--- src/rtl/prog_loader.sv ---
// Program loader: streams instruction words into processor RAM, then
// enables the processor for a bounded run window sized by program length.
module prog_loader #(
    parameter int unsigned DRAIN = 4
) (
    input  logic        clock,
    input  logic        reset_n,
    input  logic        go,
    input  logic        in_valid,
    input  logic [31:0] in_data,
    input  logic        in_last,
    output logic        in_ready,
    output logic [8:0]  addr,
    output logic        wr,
    output logic [31:0] wdata,
    output logic        working,
    output logic [9:0]  count,
    output logic        done,
    output logic        err
);

    localparam int RW = 16;

    typedef enum logic [2:0] {
        IDLE,
        LOAD,
        GAP,
        RUN,
        DONE,
        ERR
    } state_e;

    state_e        state_q, state_d;
    logic [8:0]    ptr_q, ptr_d;
    logic [9:0]    count_q, count_d;
    logic          wr_q, wr_d;
    logic [8:0]    addr_q, addr_d;
    logic [31:0]   wdata_q, wdata_d;
    logic          gap_q, gap_d;
    logic [RW-1:0] run_q, run_d;
    logic          done_q, done_d;
    logic          err_q, err_d;
    logic [RW-1:0] run_last;

    // Run window spans count+DRAIN cycles; wide enough not to wrap at 512.
    assign run_last = RW'(count_q) + RW'(DRAIN) - RW'(1);

    always_comb begin
        state_d = state_q;
        ptr_d   = ptr_q;
        count_d = count_q;
        wr_d    = 1'b0;
        addr_d  = 9'd0;
        wdata_d = 32'd0;
        gap_d   = gap_q;
        run_d   = run_q;
        done_d  = done_q;
        err_d   = err_q;
        unique case (state_q)
            IDLE, DONE, ERR: begin
                if (go) begin
                    state_d = LOAD;
                    ptr_d   = 9'd0;
                    count_d = 10'd0;
                    done_d  = 1'b0;
                    err_d   = 1'b0;
                end
            end
            LOAD: begin
                if (in_valid) begin
                    wr_d    = 1'b1;
                    addr_d  = ptr_q;
                    wdata_d = in_data;
                    ptr_d   = ptr_q + 9'd1;
                    count_d = count_q + 10'd1;
                    if (in_last) begin
                        state_d = GAP;
                        gap_d   = 1'b0;
                    end else if (ptr_q == 9'd511) begin
                        state_d = ERR;
                        err_d   = 1'b1;
                    end
                end
            end
            // First GAP cycle overlaps the final write; second is the quiet one.
            GAP: begin
                if (gap_q) begin
                    state_d = RUN;
                    run_d   = '0;
                end else begin
                    gap_d = 1'b1;
                end
            end
            RUN: begin
                if (run_q == run_last) begin
                    state_d = DONE;
                    done_d  = 1'b1;
                end else begin
                    run_d = run_q + RW'(1);
                end
            end
            default: begin
                state_d = IDLE;
            end
        endcase
    end

    always_ff @(posedge clock) begin
        if (!reset_n) begin
            state_q <= IDLE;
            ptr_q   <= 9'd0;
            count_q <= 10'd0;
            wr_q    <= 1'b0;
            addr_q  <= 9'd0;
            wdata_q <= 32'd0;
            gap_q   <= 1'b0;
            run_q   <= '0;
            done_q  <= 1'b0;
            err_q   <= 1'b0;
        end else begin
            state_q <= state_d;
            ptr_q   <= ptr_d;
            count_q <= count_d;
            wr_q    <= wr_d;
            addr_q  <= addr_d;
            wdata_q <= wdata_d;
            gap_q   <= gap_d;
            run_q   <= run_d;
            done_q  <= done_d;
            err_q   <= err_d;
        end
    end

    assign in_ready = (state_q == LOAD);
    assign working  = (state_q == RUN);
    assign addr     = addr_q;
    assign wr       = wr_q;
    assign wdata    = wdata_q;
    assign count    = count_q;
    assign done     = done_q;
    assign err      = err_q;

endmodule

--- config.mk ---
export PLATFORM = ihp-sg13g2
export DESIGN_NAME = prog_loader
export DESIGN_NICKNAME = d
export VERILOG_FILES = /design/src/rtl/prog_loader.sv
export SDC_FILE = /design/constraint.sdc
export NUM_CORES = 1
export LEC_CHECK = 0
export BUFFER_PORTS_ARGS = -buffer_cell sg13g2_buf_2
export CORE_MARGIN = 25
export CORE_UTILIZATION = 35
export DETAILED_ROUTE_END_ITERATION = 8
export HOLD_SLACK_MARGIN = 0.15
export PLACE_DENSITY = 0.59
export SLEW_MARGIN = 25
export SYNTH_ARGS = -nofsm -noshare
export SYNTH_HDL_FRONTEND = slang
export SYNTH_SLANG_ARGS = --single-unit
--- constraint.sdc ---
create_clock -name clock -period 3.4 [get_ports clock]
set_input_delay 0.68 -clock clock [delete_from_list [all_inputs] [get_ports clock]]
set_output_delay 0.68 -clock clock [all_outputs]
set_load 0.02 [all_outputs]
==> results list, run 1 <==
* Switching part of the total power: 0.198
- Fin crit share: 0.546
- Startpoint of the most critical hold path: err
- Via count of the first global-routing pass: 3,353
- The worst-case IR drop observed on VDD is 0.00459 V.
- Setup total negative slack: 0 ns
- The worst setup path is of the flop to flop kind.
- From bottom edge to top edge, the die measures 193 um.
- The share of total power dissipated in sequential elements is 0.513.
- In the final routing, the length of wire on Metal2 measures between 7000 and 8000 um.
* Final Hold Fails: 0
- The flow ran to the end, but the final reports show violations.
- Total via count after detailed routing: between 3,000 and 4,000
- Summing all placed instances gives a cell area of 8530 um2.
- STA classifies the critical path endpoint as a flop.
* Cts-stage hold buffer count: 0
* Violations in the final reports: max-fanout violations
* Kind of start point of the critical path: flop
- For this run, the total global-route usage over all layers was measured as 0.0531.
* Number of antenna violations at the first check in global routing: 0
- # DRC: 0
* Vias per cell: 5.27
- Clock period minus final worst setup slack: 1.85 ns
* First drt pass iteration count: 4
- Pins over their fanout limit: 1
* Combinational share of power: 0.115
- Type of the most critical hold path: flop to flop
- The core region is 19,900 um2.
- The analysis attributes to cell leakage a power of 703 nW.
- After legalization and detailed placement, the total HPWL measured 11,400 um.
* Master cell of the clock root buffer: buf_8
- Global-route wire length before repair: 22,100 um
- Across the run, the number of max-cap violations was 0.
- Number of ports placed on the die boundary: 93
* # resized after CTS: 0
- Setup violations remaining at the end of the flow were counted as 0.
- CTS Buffer Depth: 2
- Maximum achievable frequency: 539 MHz
- Cell variety after synth: 31
* CTS sink count: 83
* Avg Synthesized Cell Area: 18.0 um2
- Filler cell count: 1,203
- Clock latency at the later pin of the worst-skew pair: a little under 0.3 ns
* R2R depth: 9
- For this run the aggregate overflow at the end of global routing stands at 0.
- The cell count after synthesis came out at just under 400.
* Fraction of final layout cells with drive strength greater than 1: 0.184
* Metal4 Routed Length: 47 um
* FF-to-FF End: run_q[10]
- In this run the register-to-register setup slack is between 1.5 and 2 ns.
- Count of H-tree levels built during CTS: 4
- Most frequent cell after synthesis: dfrbpq_1
- For the worst setup path, the data arrival time is around 2 ns.
- The area growth from synthesis to layout is 31.2%.
* RR Startpoint: count[2]
* Pin count of the biggest net entering global routing: 17
- The detail route stage leaves a number of antenna-violating nets equal to 0.
* Worst max-slew margin expressed relative to the limit: 0.878
- The analysis attributes to net switching a power of 551 uW.
- Post-synthesis cell type with the largest combined area: dfrbpq_1
* Number of well taps: 0
* Metal3 wire len: 6640 um
- Post-layout total power: 2.79 mW
* Number of rows created at floorplan: 37
- At the pin with the least slew margin, the transition time is ~0.30 ns.
* End point of the worst hold path: err
- Buffers added on ports: 92
- Sum of routed wire length over all layers: 14,400 um
* Yosys warning total: 1
- The worst hold path passes through 2 cells.
* Cell internal power dissipation: 2.24 mW
- Yosys reg bits: 83
- Area share of the largest cell type after synthesis: 0.571
* Synth top area cells: dfrbpq_1 (57%), and2_1 (6.6%), nor2_1 (3.8%)
* Clock slew seen by the registers of the worst setup and hold paths: ~0.030 ns
- Number of CTS-inserted buffers: 17
- Power spread over the standard cell area amounts to 298 nW/um2.
- Initial cell density of the core: 0.359
- Layout Cell Area excl Fill: 9350 um2
- Multi-input logic area: approximately 2800 um2
* Count of routing violations after the opening detailed-route iteration: 160
- Gpl congestion: 0.583
- Counting instances in the post-synthesis netlist gives the leading cell types as dfrbpq_1 (83), and2_1 (52), nor2_1 (37), o21ai_1 (27), nand2_1 (26).
* Die outline area: approximately 37,000 um2
- Of the synthesized area, sequential elements account for 0.571.
- Die span in x: 193 um
- For this run, the leading register cell type out of synthesis is dfrbpq_1.
- At the end of the flow, the number of nets in the layout was 630.
- Part of the power in the clock network: 0.372
- Syn Std Cell Area: 7130 um2
- Antenna diode count: 0
- TritonCTS clock tree: done
- The number of max-slew violations in the final report was 0.
* CP Max Fanout: 8
* Hold Slack: 0.282 ns
- Setup repair after global routing left no endpoint under its margin.
- Dividing the detail-routed wire length by the instance count gives 23.8 um.
- Data required time of the critical path: 3.56 ns
* Max Clock Skew: slightly above 0.004 ns
* Storage cell area: ~4100 um2
* Post-CTS setup-driven buffer insertion count: 0
flip-flops by register name, indices dropped and copies added (netlist names), 3 cells and up:
name     cells
state_q      3
count       10
wdata       32
run_q       16
ptr_q        9
addr         9
metal layers:
metal   share of wire  vias up  track usage
Metal5              0        -            0
Metal4         0.0033        0            0
Metal2           0.53     1419        0.131
Metal3           0.46       21       0.0859
Metal1              -     1745            -
critical path, stage by stage (launching register included):
cell and delay, ns:
dfrbpq_1 0.27, nand4_1 0.28, nor3_2 0.16, o21ai_1 0.09
a221oi_1 0.21, and3_1 0.17, buf_1 0.15, buf_1 0.20
o21ai_1 0.11, a21oi_1 0.08
power groups by stage:
stage                     clock (mW)  sequential, mW  combinational, mW
after floorplan                    0            1.45              0.208
after global placement             0            1.44              0.319
after detailed placement           0            1.44              0.321
after CTS                       1.06            1.43              0.323
after global routing            1.10            1.43              0.362
final                           1.04            1.43              0.320
cells by family (layout without fill, tap and decap cells):
logic type      after synthesis  after routing  share of synthesized area
simple gates                203            203                      0.262
xor+xnor                     20             20                     0.0407
mux                           6              6                     0.0153
other cells                   1             83                    0.00102
buf+inv                      25            151                     0.0311
flops                        83             83                      0.571
compound gates               58             58                     0.0797
how the worst max path moves through the flow:
stage / startpoint / to / slack [ns]
6_report: count[2] / run_q[10] / 1.55
5_1_grt: count[2] / run_q[10] / 1.33
4_1_cts: count[2] / run_q[10] / 1.53
3_5_place_dp: reset_n / wdata[6] / 1.55
2_1_floorplan: count[2] / run_q[2] / 1.92
3_3_place_gp: reset_n / wdata[9] / 1.58
layout make-up:
type	instances	share of cell area
repair buffers	111	0.104
clock buffers	17	0.0802
clock inverters	13	0.00757
tie cells	83	0.0644
inverters	10	0.00582
multi-input cells	287	0.303
flip-flops and latches	83	0.435
per-stage QoR:
step           utilization  setup WS (ns)  std cells
3_5_place_dp         0.429           1.55        574
5_1_grt              0.470           1.33        604
2_1_floorplan            -           1.92        478
6_report             0.470           1.55        604
3_3_place_gp         0.429           1.58        574
4_1_cts              0.470           1.53        604
placed cells by master, fill, tap and decap left out, drive strengths merged:
cell / instances
nand2b: 5
tiehi: 83
nand3: 18
xor2: 15
nand3b: 5
a21o: 4
xnor2: 5
nor3: 12
nor2: 37
or4: 2
buf: 128
a22oi: 3
nor2b: 12
inv: 23
or3: 10
nand4: 11
and2: 52
o21ai: 27
nand2: 26
a221oi: 4
or2: 2
mux2: 6
a21oi: 20
and3: 5
nor4: 2
and4: 4
dfrbpq: 83
No activity file was read; power rests on OpenSTA's default activity.
==> run 2: changes to the inputs <==
- PLACE_DENSITY: 0.59 -> 0.61
- clock period: 3.4 -> 1.6 ns (I/O delays scaled with it)
==> run 2 against run 1 <==
  * The run still ends with max-fanout violations unresolved
  * Via count grew 3.6%
  * Combinational power grew 130%
  * Maximum frequency up 25%
  * Sequential cell count is the same
  * Die area did not move
  * Final cell count increased by 5.8%
  * Utilization is 2.1 points higher
  * Worst hold slack got worse by 0.11 ns
  * Global-route usage grew 0.072 points
  * Clock skew rose by 0.0058 ns
==> results list, run 2 (synthesized netlist as in run 1, its figures left out) <==
* Filler cell count: 1,159
* Transition at the pin with the smallest max-transition slack: 0.281 ns
- Commonest cells after routing, fill and taps aside: buf_2 (97), tiehi (83), dfrbpq_1 (78)
* Antenna diode count: 0
* Most common cell after layout, fill and taps aside: buf_2
* Setup CP Type: flop to flop
* Switching part of the total power: 0.200
- After global routing the overflow that remains totals 0.
- Count of routing violations after the opening detailed-route iteration: about 110
* R2R setup slack: approximately 0.12 ns
- The share of total power dissipated in combinational logic is 0.122.
* CTS sink count: 83
- Final Hold Fails: 0
- HPWL Detailed: between 10,000 and 15,000 um
- Sum of routed wire length over all layers: 15,000 um
* Clock latency at the later pin of the worst-skew pair: 0.29 ns
- Slew Limit Fails: 0
- Arrival time reported for the critical path endpoint: 1.64 ns
- In the global route stage, overall resource usage came out at 0.0538.
* Post-detailed-route count of antenna-violating nets: 0
- Pin count of the biggest net entering global routing: 17
* Post-layout utilization of the core: 0.492
- At the end of the flow, the number of nets in the layout was 665.
- R2R depth: 8
- Number of antenna violations at the first check in global routing: 0
* CTS Buffer Depth: 2
- In the routed design, unresolved DRC markers number 0.
- Setup total negative slack: 0 ns
- The checks that failed: max-fanout violations.
- Pins over their fanout limit: 1
- Global-route wire length before repair: 22,400 um
- Vias per cell: 5.16
- Number of ports placed on the die boundary: 93
* Number of well taps: 0
- Maximum achievable frequency: 675 MHz
- The worst setup path is captured at a flop.
* Data required time of the critical path: roughly 1.8 ns
- Buffers inserted during clock tree synthesis total 17.
- First drt pass iteration count: 4
- Cell internal power dissipation: 4.79 mW
* Number of rows created at floorplan: 37
- Placed Cells incl. Taps: 589
- Via count of the first global-routing pass: 3,321
- Reported net switching power: approximately 1.2 mW
* Kind of start point of the critical path: flop
- Of the available clock period, the critical path in the final layout requires 0.926.
- Largest voltage drop on the vdd net: 0.00624 V
* Part of the total power dissipated in sequential elements: 0.508
* Total leakage power: 687 nW
- Of all nets on the critical path, the largest fanout is 7.
* TritonCTS clock tree: done
- Gpl congestion: 0.584
* Area of the core region: 19,900 um2
- The die covers 37,100 um2.
- Summing over every cut layer, the via total after detailed routing is 3,300.
- Buffers added on ports: 92
- The flow ran to the end, but the final reports show violations.
- Power spread over the standard cell area amounts to ~600 nW/um2.
- The min-delay analysis places its worst path in the category primary input to flop.
- Number of max-cap violations: 0
* Fin cells: approximately 640
* Max Clock Skew: 0.00989 ns
* Setup-violating endpoint count in the final report: 0
- The floorplan step set the die width to approximately 190 um.
* Number of cells traversed by the worst hold path: 2
- Initial cell density of the core: 0.359
- Of the cells placed in the final design, the portion with a size suffix greater than 1 is 0.196.
* Area delta synth->final: 37.1%
- After detailed routing, the average wire length per cell comes to 23.4 um.
* Part of the power in the clock network: 0.370
* Clock slew seen by the registers of the worst setup and hold paths: about 0.030 ns
- The H-tree was split into 4 levels.
- Chip height: 193 um
- Measured against its own limit, the worst slew margin works out to 0.888.
- Clock period minus final worst setup slack: 1.48 ns
* Master cell of the clock root buffer: buf_8
* Max reg flops: 32
==> run 2: path summary, 6_finish.rpt <==
path               end       start
max          run_q[13]    run_q[6]
min           wdata[6]  in_data[6]
max reg2reg  run_q[13]    run_q[6]
min reg2reg        err         err
==> run 2: what timing repair did <==
action / CTS / global route
gates resized for setup: 0 / 13
hold buffers: 4 / 10
endpoints found under the setup margin: 0 / 18
setup buffers: 0 / 6
endpoints found under the hold margin: 4 / 10
==> run 2: power by group through the flow <==
stage / combinational [mW] / clock, mW / sequential, mW
floorplan: 0.442 / 0 / 3.08
global placement: 0.697 / 0 / 3.06
detailed placement: 0.704 / 0 / 3.07
CTS: 0.714 / 2.26 / 3.04
global route: 0.822 / 2.35 / 3.05
finish: 0.731 / 2.21 / 3.04
==> run 2: area by class of cell <==
class                   instances  area [um2]  share of cell area
clock buffers                  17         749              0.0767
clock inverters                13        70.8             0.00724
inverters                      10        54.4             0.00557
multi-input cells             287        2840               0.291
flip-flops and latches         83        4080               0.417
tie cells                      83         602              0.0617
repair buffers                146        1380               0.141
==> run 2: critical path: stages, from the launching register on <==
cell,delay [ns]
dfrbpq_2,0.21
xor2_1,0.13
nor4_1,0.18
nand3_1,0.13
a221oi_1,0.23
and3_2,0.22
buf_4,0.12
o21ai_1,0.07
a21oi_1,0.06
==> run 2: per-stage QoR <==
step	power (mW)	setup slack [ns]	instance area [um2]	hold WS, ns
after floorplan	3.53	0.123	7720	0.274
after global placement	3.76	0.0654	8640	0.282
after detailed placement	3.77	0.0456	8640	0.287
after CTS	6.01	0.0308	9530	0.151
after global routing	6.22	-0.00883	9770	0.145
final	5.99	0.119	9770	0.174
==> run 2: per-layer routing <==
metal / track usage / share of wire / routed length, um / up-vias
Metal5: 0 / 0.00094 / 14 / -
Metal4: 0 / 0.016 / 237 / 2
Metal3: 0.0853 / 0.44 / 6630 / 44
Metal2: 0.135 / 0.54 / 8080 / 1443
Metal1: - / - / - / 1811
==> run 3: changes to the inputs <==
- CORE_ASPECT_RATIO: default -> 1.4
- SKIP_LAST_GASP: default -> 1
==> run 3 against run 2 <==
  * The run still ends with max-fanout violations unresolved
  * Design area is 0.33% lower
  * Via count is 0.61% higher
  * Final cell count is 0.31% higher
  * Worst hold slack worse by 0.0012 ns
  * Critical path depth is 1 higher
  * Critical endpoint is now run_q[3]
  * Largest power group unchanged
==> results list, run 3 (synthesized netlist as in run 1, its figures left out) <==
- The floorplan step defined a die boundary enclosing 37,300 um2.
- OpenSTA, run right after detailed placement, puts the worst setup slack at -0.0290 ns.
- CP Max Fanout: 6
* Kind of capture point of the worst setup path: flop
- The clock reaches the later pin of the worst-skew pair after about 0.30 ns.
* Slew Limit Fails: 0
- After detailed routing, the number of vias per cell comes to 5.18.
* Outcome: finished with violations
- The max-fanout violation count is 1.
* Kind of start point of the critical path: flop
* GRT Total Usage: 0.0547
* # nets final: around 670
- Leaving out fill and tap cells, the most frequent cell in the layout is buf_2.
- At the worst endpoint, the required time is 1.77 ns.
* Setup repair after global routing missed its margin: no
* Max reg flops: 32
- CTS sink count: 83
- By startpoint and endpoint, the worst setup path is classified as flop to flop.
- The routed design has 15,100 um of wire.
- The repair_antennas step left the layout with diodes totalling 0.
- Number of CTS-inserted buffers: 17
- Gpl congestion: 0.592
* Number of cells traversed by the worst hold path: 2
* Final Hold Fails: 0
- Total via count after detailed routing: between 3,000 and 4,000
* Post-detailed-route count of antenna-violating nets: 0
- Headroom to the max-slew limit came out at 0.899.
- The min-delay analysis places its worst path in the category primary input to flop.
- HPWL Detailed: 12,200 um
- Buffers added on ports: a little over 90
- Master cell of the clock root buffer: buf_8
- Total leakage power: 686 nW
- First drt pass iteration count: 4
* Chip height: 219 um
* Cell Area, Placed: 8720 um2
- Overall power consumption after layout is estimated at roughly 6 mW.
- Setup total negative slack: 0 ns
* Max Clock Skew: 0.00931 ns
- The worst register-to-register path has a depth of 9.
- Fill cells in the final layout number ~1,200.
* Global-route wire length before repair: 22,700 um
- Number of max-cap violations: 0
- After the first detailed-routing iteration, the DRC count stood at 147.
* Pwr/cell area: 615 nW/um2
- Transition at the pin with the smallest max-transition slack: 0.252 ns
- Layout Cell Area excl Fill: 9740 um2
- Post-layout utilization of the core: 0.488
- The core region is 20,000 um2.
- Arrival time reported for the critical path endpoint: about 1.7 ns
* Number of well taps: 0
- Dividing the final minimum period by the clock period gives 0.941.
- For this run, design rule violations remaining after detail routing come to 0.
- CTS Buffer Depth: 2
- For this run the aggregate overflow at the end of global routing stands at 0.
- Clock period minus final worst setup slack: 1.51 ns
- Pin count of the biggest net entering global routing: 17
- In this run the count of I/O pins placed on the die edge is slightly above 90.
- Commonest cells after routing, fill and taps aside: buf_2 (101), tiehi (83), dfrbpq_1 (82)
- In the final layout, the share of cells above drive strength 1 is 0.193.
* Maximum achievable frequency: 664 MHz
- The floorplan step set the die width to 171 um.
* Smallest setup slack after layout: approximately 0.094 ns
- Dividing the detail-routed wire length by the instance count gives 23.5 um.
- Via count of the first global-routing pass: about 3,300
- Initial cell density of the core: 0.357
* Area delta synth->final: 36.6%
* Number of rows created at floorplan: 44
* Setup-violating endpoint count in the final report: 0
- IR analysis of the VDD net gives a maximum drop of 0.0355 V.
- After clock tree synthesis, the clock-pin slew on the worst setup and hold paths is 0.03 ns.
- TritonCTS clock tree: done
- The number of antenna violations at the first check in global routing came to 0.
- The final reports fail on max-fanout violations.
* Count of H-tree levels built during CTS: 4
run 3: cell count changes in the layout (fill, tap and decap cells not counted), moves of 3 or more:
cell,change
buf_1,+3
buf_2,+4
dfrbpq_1,+4
dfrbpq_2,-4
dlygate4sd3_1,-4
run 3: final cells by class:
cell class	instances	area, um2	share of cell area
Clock buffer	17	749	0.0770
Clock inverter	13	70.8	0.00727
Inverter	10	54.4	0.00559
Multi-Input combinational cell	287	2840	0.291
Sequential cell	83	4070	0.418
Tie cell	83	602	0.0619
Timing Repair Buffer	148	1360	0.139
run 3: path summary, 6_finish.rpt:
kind | to | startpoint | slack, ns
setup reg to reg | run_q[3] | count[4] | 0.09
setup / recovery | run_q[3] | count[4] | 0.09
hold reg to reg | err | err | 0.29
hold / removal | wdata[7] | in_data[7] | 0.17
run 3: through the flow:
stage               std cells  hold slack [ns]
finish                    641            0.173
detailed placement        599            0.284
global placement          599            0.278
global route              641            0.150
floorplan                 478            0.274
CTS                       632            0.150
run 3: where the power goes:
group          total [mW]  internal (mW)  switching (mW)
sequential           3.04           2.98          0.0548
combinational       0.746          0.289           0.457
clock                2.20           1.52           0.679
run 3: layer usage:
| layer | GRT usage | wire length [um] |
|---|---|---|
| Metal5 | 0 | 0 |
| Metal4 | 0.00107 | 243 |
| Metal2 | 0.133 | 7690 |
| Metal3 | 0.0893 | 7150 |
run 3: repair_timing:
action	4_1_cts	5_1_grt
gates resized for setup	0	7
endpoints found under the hold margin	2	8
setup endpoints to repair	7	19
hold buffers	2	8
pin swaps	1	3
setup buffers	1	1
run 3: critical path, cell delays in order (launching register included):
cell and delay (ns):
dfrbpq_1 0.21, nand4_1 0.13, buf_2 0.12, nor3_2 0.12, o21ai_1 0.10, a221oi_1 0.19, and3_2 0.22, buf_2 0.12
or3_1 0.10, a21oi_1 0.07
